--- src/rtl/magdetect_pkg.sv ---
// magdetect_pkg: shared state encoding, default parameter values and the
// threshold compare used by the Goertzel block scheduler.
package magdetect_pkg;

    localparam int          DEF_BLOCK_LEN      = 512;
    localparam int          DEF_ARM_CYCLES     = 8;
    localparam int          DEF_TIMEOUT_CYCLES = 4096;
    localparam logic [15:0] DEF_THRESH         = 16'h0400;
    localparam int          DEF_HYST_COUNT     = 3;

    typedef enum logic [2:0] {
        IDLE        = 3'd0,
        ARM         = 3'd1,
        STREAM      = 3'd2,
        WAIT_RESULT = 3'd3,
        REPORT      = 3'd4,
        RECOVER     = 3'd5
    } state_t;

    // Raw detect word: bit0 from tone 0, bit1 from tone 1, unsigned compares.
    function automatic logic [1:0] raw_detect(input logic [15:0] g0,
                                              input logic [15:0] g1,
                                              input logic [15:0] thr);
        return {(g1 >= thr), (g0 >= thr)};
    endfunction

endpackage

--- src/rtl/magdetect_scheduler_rise_detect.sv ---
// rise_detect: registered rising-edge detector. The previous input level is
// held in a flop so a long strobe yields a single-cycle rise indication.
module rise_detect (
    input  logic clk,
    input  logic rst,
    input  logic din,
    output logic rise
);

    logic prev;

    // Remember last cycle's level of the strobe.
    always_ff @(posedge clk) begin
        if (rst) prev <= 1'b0;
        else     prev <= din;
    end

    assign rise = din & ~prev;

endmodule

--- src/rtl/magdetect_scheduler.sv ---
// magdetect_scheduler: arms a Goertzel core, forwards BLOCK_LEN ADC samples
// per block, collects the two magnitudes and reports a 2-bit tone detect.
// Build macro MAGDETECT_HYST_EN adds per-bit detect hysteresis (HYST_COUNT).
module magdetect_scheduler
    import magdetect_pkg::*;
#(
    parameter int          BLOCK_LEN      = DEF_BLOCK_LEN,
    parameter int          ARM_CYCLES     = DEF_ARM_CYCLES,
    parameter int          TIMEOUT_CYCLES = DEF_TIMEOUT_CYCLES,
    parameter logic [15:0] THRESH         = DEF_THRESH,
    parameter int          HYST_COUNT     = DEF_HYST_COUNT
) (
    input  logic        sys_clk,
    input  logic        sys_rst,
    input  logic        enable,
    input  logic        adc_sample_valid,
    input  logic [7:0]  adc_sample,
    output logic        dsp_ce,
    output logic        dsp_data_rdy,
    output logic [7:0]  dsp_data,
    input  logic        dsp_g_ready,
    input  logic [15:0] dsp_g0,
    input  logic [15:0] dsp_g1,
    output logic [15:0] g0_mag,
    output logic [15:0] g1_mag,
    output logic        result_valid,
    output logic [1:0]  detect,
    output logic [15:0] block_count,
    output logic        overrun,
    output logic        timeout_err
);

    localparam int SW = $clog2(BLOCK_LEN + 1);
    localparam int AW = $clog2(ARM_CYCLES + 1);
    localparam int TW = $clog2(TIMEOUT_CYCLES + 1);
    localparam logic [SW-1:0] SAMPLE_LAST = SW'(BLOCK_LEN - 1);
    localparam logic [AW-1:0] ARM_LAST    = AW'(ARM_CYCLES - 1);
    localparam logic [TW-1:0] TO_LAST     = TW'(TIMEOUT_CYCLES - 1);

    if (BLOCK_LEN < 1 || ARM_CYCLES < 1 || TIMEOUT_CYCLES < 1 || HYST_COUNT < 1) begin : g_bad_cfg
        $error("magdetect_scheduler: counts must all be at least 1");
    end

    state_t         state, next_state;
    logic [SW-1:0]  sample_cnt;
    logic [AW-1:0]  arm_cnt;
    logic [TW-1:0]  to_cnt;
    logic           rise;
    logic [1:0]     raw_det;

    rise_detect u_rise (
        .clk  (sys_clk),
        .rst  (sys_rst),
        .din  (adc_sample_valid),
        .rise (rise)
    );

    assign raw_det      = raw_detect(g0_mag, g1_mag, THRESH);
    assign result_valid = (state == REPORT);

    // State register.
    always_ff @(posedge sys_clk) begin
        if (sys_rst) state <= IDLE;
        else         state <= next_state;
    end

    // Next-state and core clock enable; dropping enable aborts everywhere but REPORT.
    always_comb begin
        next_state = state;
        dsp_ce     = 1'b0;
        case (state)
            IDLE: begin
                if (enable) next_state = ARM;
            end
            ARM: begin
                dsp_ce = 1'b1;
                if (!enable)                next_state = IDLE;
                else if (arm_cnt == ARM_LAST) next_state = STREAM;
            end
            STREAM: begin
                dsp_ce = 1'b1;
                if (!enable)                            next_state = IDLE;
                else if (rise && sample_cnt == SAMPLE_LAST) next_state = WAIT_RESULT;
            end
            WAIT_RESULT: begin
                dsp_ce = 1'b1;
                // A result arriving on the timeout cycle still counts.
                if (!enable)              next_state = IDLE;
                else if (dsp_g_ready)     next_state = REPORT;
                else if (to_cnt == TO_LAST) next_state = RECOVER;
            end
            REPORT: begin
                // Core stays clocked; the next block streams without re-arming.
                dsp_ce     = 1'b1;
                next_state = enable ? STREAM : IDLE;
            end
            RECOVER: begin
                next_state = enable ? ARM : IDLE;
            end
            default: next_state = IDLE;
        endcase
    end

    // Counters, sample forwarding, result capture and sticky error flags.
    always_ff @(posedge sys_clk) begin
        if (sys_rst) begin
            arm_cnt      <= '0;
            sample_cnt   <= '0;
            to_cnt       <= '0;
            dsp_data_rdy <= 1'b0;
            dsp_data     <= '0;
            g0_mag       <= '0;
            g1_mag       <= '0;
            block_count  <= '0;
            overrun      <= 1'b0;
            timeout_err  <= 1'b0;
        end else begin
            dsp_data_rdy <= 1'b0;
            arm_cnt      <= (state == ARM) ? arm_cnt + 1'b1 : '0;
            to_cnt       <= (state == WAIT_RESULT) ? to_cnt + 1'b1 : '0;

            if (state == STREAM && enable && rise) begin
                dsp_data_rdy <= 1'b1;
                dsp_data     <= adc_sample;
                sample_cnt   <= (sample_cnt == SAMPLE_LAST) ? '0 : sample_cnt + 1'b1;
            end else if (state == IDLE || state == ARM || state == RECOVER) begin
                sample_cnt <= '0;
            end

            if (state == WAIT_RESULT && next_state == REPORT) begin
                g0_mag <= dsp_g0;
                g1_mag <= dsp_g1;
            end

            if (state == REPORT) block_count <= block_count + 16'd1;

            if (state == IDLE && next_state == ARM) begin
                overrun     <= 1'b0;
                timeout_err <= 1'b0;
            end else begin
                if (state == WAIT_RESULT && rise)           overrun     <= 1'b1;
                if (state == WAIT_RESULT && next_state == RECOVER) timeout_err <= 1'b1;
            end
        end
    end

`ifdef MAGDETECT_HYST_EN
    localparam int HW = $clog2(HYST_COUNT + 1);
    localparam logic [HW-1:0] HYST_LAST = HW'(HYST_COUNT - 1);

    logic [1:0][HW-1:0] hyst_cnt;

    // Each detect bit flips only after HYST_COUNT consecutive disagreeing reports.
    always_ff @(posedge sys_clk) begin
        if (sys_rst) begin
            detect   <= '0;
            hyst_cnt <= '0;
        end else if (state == REPORT) begin
            for (int b = 0; b < 2; b++) begin
                if (raw_det[b] == detect[b]) begin
                    hyst_cnt[b] <= '0;
                end else if (hyst_cnt[b] == HYST_LAST) begin
                    detect[b]   <= raw_det[b];
                    hyst_cnt[b] <= '0;
                end else begin
                    hyst_cnt[b] <= hyst_cnt[b] + 1'b1;
                end
            end
        end
    end
`else
    // Detect follows the raw compare at every report.
    always_ff @(posedge sys_clk) begin
        if (sys_rst)              detect <= '0;
        else if (state == REPORT) detect <= raw_det;
    end
`endif

endmodule

--- config.mk ---
export PLATFORM = asap7
export DESIGN_NAME = magdetect_scheduler
export DESIGN_NICKNAME = d
export VERILOG_FILES = /design/src/rtl/magdetect_pkg.sv /design/src/rtl/magdetect_scheduler_rise_detect.sv /design/src/rtl/magdetect_scheduler.sv
export SDC_FILE = /design/constraint.sdc
export NUM_CORES = 1
export LEC_CHECK = 0
export ABC_AREA = 1
export BUFFER_PORTS_ARGS = -buffer_cell BUFx4_ASAP7_75t_R
export CELL_PAD_IN_SITES_DETAIL_PLACEMENT = 1
export CELL_PAD_IN_SITES_GLOBAL_PLACEMENT = 2
export CORE_MARGIN = 3
export CORE_UTILIZATION = 40
export CORNER = TC
export DETAILED_ROUTE_END_ITERATION = 6
export GPL_ROUTABILITY_DRIVEN = 0
export HOLD_SLACK_MARGIN = 8.0
export PLACE_DENSITY_LB_ADDON = 0.2
export SYNTH_ARGS = -nofsm -noshare
export SYNTH_HDL_FRONTEND = slang
export SYNTH_SLANG_ARGS = --single-unit
--- constraint.sdc ---
# times in ps, capacitances in fF
create_clock -name sys_clk -period 670 [get_ports sys_clk]
set_clock_uncertainty 10 [all_clocks]
set_input_delay 167.5 -clock sys_clk [delete_from_list [all_inputs] [get_ports sys_clk]]
set_output_delay 167.5 -clock sys_clk [all_outputs]
set_load 1 [all_outputs]
==> results of run 1 <==
[Yosys cell counts (all sizes together)]
library cell / number
INV: 101
DFFHQN: 92
AOI21: 51
OAI21: 39
NAND3: 38
NAND2: 35
NOR2: 35
AND3: 32
BUF: 25
OA21: 21
AO21: 20
AND2: 10
OR3: 6
AND4: 4
NOR3: 3
OR4: 3
AO32: 2
OA211: 2
AOI211: 1
AOI221: 1
[sequential cells by signal, indices dropped and copies added (netlist names)]
register / cells
to_cnt: 13
timeout_err: 1
state: 3
detect: 2
overrun: 1
dsp_data_rdy: 1
block_count: 16
dsp_data: 8
arm_cnt: 4
g1_mag: 16
g0_mag: 16
u_rise.prev: 1
sample_cnt: 10
[kinds of logic after synthesis]
| group | Yosys count | synth area share [%] |
|---|---|---|
| and+or+nand+nor | 166 | 27.22 |
| AOI/OAI and AO/OA | 137 | 21.37 |
| DFF | 92 | 37.63 |
| buffers and inverters | 126 | 13.78 |
[per-layer routing]
| metal | track usage, % | part of all wire, % | vias to the layer above |
|---|---|---|---|
| M2 | 10.97 | 40 | 2419 |
| M7 | 0 | 0 | - |
| M5 | 2.951 | 8.1 | 0 |
| M1 | - | - | 1861 |
| M4 | 2.019 | 7.0 | 72 |
| M3 | 9.717 | 45 | 175 |
| M6 | 0 | 0 | 0 |
[final cells by class]
type                       count  area (µm²)  area share (%)
sequential                    92       26.83           32.65
inverter                     101       4.811           5.855
clock buffer                  15       1.852           2.253
multi-input combinational    303       34.64           42.16
tap                           96       2.799           3.407
timing repair buffer         110       11.24           13.68
[how the worst max path moves through the flow]
stage	start	end	slack, ps	cells past startpoint
finish	state[2]$_SDFF_PP0_	dsp_ce	196	5
global route	state[2]$_SDFF_PP0_	dsp_ce	177	5
global placement	enable	g0_mag[4]$_SDFFE_PP0P_	191	7
detailed placement	enable	g0_mag[0]$_SDFFE_PP0P_	187	7
CTS	state[2]$_SDFF_PP0_	dsp_ce	190	5
floorplan	enable	g1_mag[11]$_SDFFE_PP0P_	309	8
[cells in the final DEF, fill, tap and decap left out, drive strengths merged, types with 2 or more instances in the layout]
cell type / n
OAI21: 39
OR4: 3
AND2: 10
DFFHQN: 92
NOR3: 3
NAND2: 35
AO32: 2
AOI21: 51
OA211: 2
NAND3: 38
OR3: 6
BUF: 125
AO21: 20
INV: 101
OA21: 21
AND4: 4
NOR2: 35
AND3: 32
[power by group through the flow]
stage	clock network (mW)	registers (mW)	logic, mW
after CTS	0.107	0.162	0.0206
after detailed placement	0	0.169	0.0205
final	0.105	0.162	0.0203
after global placement	0	0.169	0.0205
after floorplan	0	0.169	0.0163
after global routing	0.112	0.162	0.0213
[critical path, stage by stage (launching register included)]
cell	delay (ps)
DFFHQNx1	74
INVx3	25
NAND3x2	33
INVx2	33
OR3x1	38
BUFx4	28
[per-stage QoR]
stage,setup slack [ps],instances,cell area (µm²),hold WS [ps]
floorplan,308.7,521,71.30,39.17
global placement,190.7,702,80.32,40.63
detailed placement,187.1,702,80.32,41.57
CTS,189.9,717,82.17,41.32
global route,177.5,717,82.17,42.91
finish,195.6,717,82.17,40.78
==> metrics.yaml, run 1 <==
utilization_pct: 47.73
worst_slew_pin_slew_ps: 218.1
syn_avg_cell_area_um2: 0.1368
wire_per_inst_um: 2.226
p_total_mw: 0.2871
comb_power_share_pct: 7.1
m4_length_um: 112
timing.fmax_ghz: 2.108
first_global_vias: 4594
drc: 0
path_class: "register to output port"
drtIter0Drc: 65
cts_max_level: 3
synth_cell_types: 34
drt-m2-wl_um: 640
synthCells: 521
cts_buffers: 9
holdPathStages: 1
dieArea_um2: 374.4
netlist.area_leader.share_pct: 37.63
fin_nets: 662
crit_required_ps: 493
viasPerCell: 6.314
ir_drop_mv: 1.486
rsz0062_at_grt: "false"
setup_viol: 0
post-route-min-period_ps: 474.4
end_kind: "output port"
cp.arrival_ps: 297
finalHoldViolations: 0
cts_tree: "built"
core-area_um2: 172.2
die_h_um: 19.35
area_growth_pct: 15.26
status: "completed"
holdBufCountCts: 0
p_clk_share_pct: 36.5
seqPwrFrac_pct: 56.4
ant_nets: 0
r2r-start: "state[1]$_SDFF_PP0_"
maxCapViolCount: 0
switching_share_pct: 23.21
synth_nets: 566
io_pins: 108
ys_warn_count: 1
grt_overflow: 0
io_buffer_count: 107
setup_tns_ps: 0
post-route-period-util_pct: 70.81
dr.pass1.iters: 3
postCtsSetupBuffers: 0
clock_latency_ps: 65
start_kind: "register"
r2r_slack_ps: 249
yosysTopAreaCell: "DFFHQNx1"
drive_above_1_share_pct: 29.47
hold_class: "register to register"
cp_max_fo: 7
routed_wirelength_um: 1596
die_x_um: 19.35
p_leak_nw: 80.23
slew_headroom_pct: 31.86
num_antenna_cells: 0
holdPathEnd: "sample_cnt[9]$_SDFFE_PP0P_"
netlist_area_um2: 71.30
vias: 4527
post_cts_resize_count: 0
reg2regPathDepth: 7
m3WireLength_um: 714
grt_max_degree: 47
p_sw_mw: 0.06662
track_usage_pct: 5.233
clock_sinks: 92
cellPowerDensity_nw_per_um2: 3493
fillCellCount: 1147
ys_seq_area_share_pct: 37.63
reg2reg_to: "g0_mag[0]$_SDFFE_PP0P_"
start_util_pct: 41.41
intPower_mw: 0.2204
rows: 48
clk_pin_slew_ps: 26
grt_first_pass_wirelength_um: 2456
synth_seq_cells: 92
worstHoldStart: "sample_cnt[9]$_SDFFE_PP0P_"
dp_hpwl_um: 1244
synth.area.top_cells: "DFFHQNx1 (38%), AOI21x1 (8.3%), OAI21x1 (6.4%), NAND3x1 (6.3%), INVx1 (5.8%)"
maxSlewViolCount: 0
cts_buffer_depth: 2
cts_root_buf: "BUFx4"
Note: power is estimated with default switching activity, not from simulation.
==> run 2, diff against run 1 <==
--- a/config.mk
+++ b/config.mk
@@ -10,7 +10,7 @@
 export CELL_PAD_IN_SITES_DETAIL_PLACEMENT = 1
 export CELL_PAD_IN_SITES_GLOBAL_PLACEMENT = 2
 export CORE_MARGIN = 3
-export CORE_UTILIZATION = 40
+export CORE_UTILIZATION = 33
 export CORNER = TC
 export DETAILED_ROUTE_END_ITERATION = 6
 export GPL_ROUTABILITY_DRIVEN = 0
==> constraint.sdc (replaced) <==
# times in ps, capacitances in fF
create_clock -name sys_clk -period 390 [get_ports sys_clk]
set_clock_uncertainty 10 [all_clocks]
set_input_delay 97.5 -clock sys_clk [delete_from_list [all_inputs] [get_ports sys_clk]]
set_output_delay 97.5 -clock sys_clk [all_outputs]
set_load 1 [all_outputs]
==> metrics.yaml, run 2 (synthesis gave the netlist of run 1 again) <==
end_kind: "output port"
worst_slack_ps: 21.64  # -173.9 ps
worst_slew_pin_slew_ps: 117.4  # -100.7 ps
cts_root_buf: "BUFx4"
first_global_vias: 4550  # -0.96%
cts_max_level: 3  # unchanged
comb_power_share_pct: 7.6  # +0.5 points
drive_above_1_share_pct: 30.74  # +1.3 points
dpl-instance-area_um2: 81.49  # +1.5%
die_h_um: 20.70  # +7.0%
grt_first_pass_wirelength_um: 2543  # +3.5%
drtIter0Drc: 34  # -48%
rsz0062_at_grt: "false"
finalHoldViolations: 0  # unchanged
grt_overflow: 0  # unchanged
area_growth_pct: 16.71
maxSlewViolCount: 0  # unchanged
io_buffer_count: 107  # unchanged
fin_cells: 737  # +2.8%
vias: 4600  # +1.6%
drc: 0  # unchanged
cp_cell_sequence: "INVx1 > AND3x1 > OR3x1 > BUFx4"
post-route-period-util_pct: 94.45
start_kind: "register"
clock_latency_ps: 66  # about the same
cp.arrival_ps: 261  # -36 ps
path_class: "register to output port"
hold_class: "register to register"
wire_per_inst_um: 2.237  # +0.52%
timing.fmax_ghz: 2.715
clock_sinks: 92  # unchanged
critical-path-top-delay-family: "flip-flops"
cellPowerDensity_nw_per_um2: 5670  # +62%
fin_nets: 672  # +1.5%
dp_hpwl_um: 1303  # +4.8%
final_common_cell: "BUFx4"
final_area_um2: 83.21  # +1.3%
p_clk_share_pct: 33.5  # -3.0 points
num_antenna_cells: 0  # unchanged
cts_tree: "built"
dr.pass1.iters: 4  # +1
slowest_delay_ps: 79  # +5 ps
dieArea_um2: 428.4  # +14%
switching_share_pct: 24.33  # +1.1 points
place_inst: 720  # +2.6%
holdBufCountCts: 0  # unchanged
maxCapViolCount: 0  # unchanged
slew_headroom_pct: 63.32  # +31 points
crit_required_ps: 283  # -210 ps
io_pins: 108  # unchanged
seqPwrFrac_pct: 59.0  # +2.6 points
viasPerCell: 6.242  # -1.1%
clk_pin_slew_ps: 27  # about the same
cp_max_fo: 5  # -2
p_sw_mw: 0.1148  # +72%
start_util_pct: 34.05  # -7.4 points
rows: 53  # +10%
hold_ws_ps: 40.63  # -0.1498 ps
p_leak_nw: 82.02  # +2.2%
track_usage_pct: 4.673  # -0.56 points
largest_registers: "block_count (16), g0_mag (16), g1_mag (16)"
setup_viol: 0  # unchanged
intPower_mw: 0.3569  # +62%
ant_nets: 0  # unchanged
status: "completed"
ir_drop_mv: 1.702  # +15%
dp_slack_ps: 39.32  # -147.8 ps
p_total_mw: 0.4718  # +64%
routed_wirelength_um: 1649  # +3.3%
utilization_pct: 39.73  # -8.0 points
post-route-min-period_ps: 368.4
slowest_stage: "DFFHQNx1"
grt_max_degree: 34  # -28%
cts_buffer_depth: 2  # unchanged
worst-path-buf-inv: 2  # -1
final_cell_mix: "BUFx4 (116), INVx1 (95), DFFHQNx1 (91), AOI21x1 (51), OAI21x1 (39)"
core-area_um2: 209.4  # +22%
setup_tns_ps: 0  # unchanged
die_x_um: 20.70  # +7.0%
cts_buffers: 9  # unchanged
## run 2: cell type report
type | count | area, µm²
clock buffer | 14 | 1.458
clock inverter | 1 | 0.07290
fill | 1284 | 126.2
inverter | 101 | 4.811
multi-input combinational | 303 | 34.64
sequential | 92 | 26.84
tap | 106 | 3.091
timing repair buffer | 120 | 12.29
## run 2: path summary, 6_finish.rpt
| path | start | to | slack, ps | cells after the start |
|---|---|---|---|---|
| setup / recovery | state[0]$_SDFF_PP0_ | dsp_ce | 22 | 4 |
| hold / removal | sample_cnt[9]$_SDFFE_PP0P_ | sample_cnt[9]$_SDFFE_PP0P_ | 41 | 1 |
| setup reg to reg | state[2]$_SDFF_PP0_ | g1_mag[4]$_SDFFE_PP0P_ | 35 | 10 |
| hold reg to reg | sample_cnt[9]$_SDFFE_PP0P_ | sample_cnt[9]$_SDFFE_PP0P_ | 41 | 1 |
## run 2: what timing repair did
item	4_1_cts	5_1_grt
endpoints found under the setup margin	0	2
setup buffers	0	2
resized for setup	0	1
## run 2: power groups by stage
stage	Sequential [mW]	Clock [mW]	Combinational, mW
5_1_grt	0.278	0.170	0.0376
3_3_place_gp	0.290	0	0.0363
3_5_place_dp	0.290	0	0.0362
2_1_floorplan	0.290	0	0.0280
4_1_cts	0.278	0.163	0.0363
6_report	0.278	0.158	0.0358
## run 2: per-layer routing
layer | global-route usage, % | vias up | wire length (µm)
M1 | - | 1880 | -
M2 | 9.895 | 2474 | 671
M3 | 8.661 | 168 | 740
M4 | 2.335 | 78 | 134
M5 | 2.012 | 0 | 102
M6 | 0 | 0 | 0
M7 | 0 | - | 0
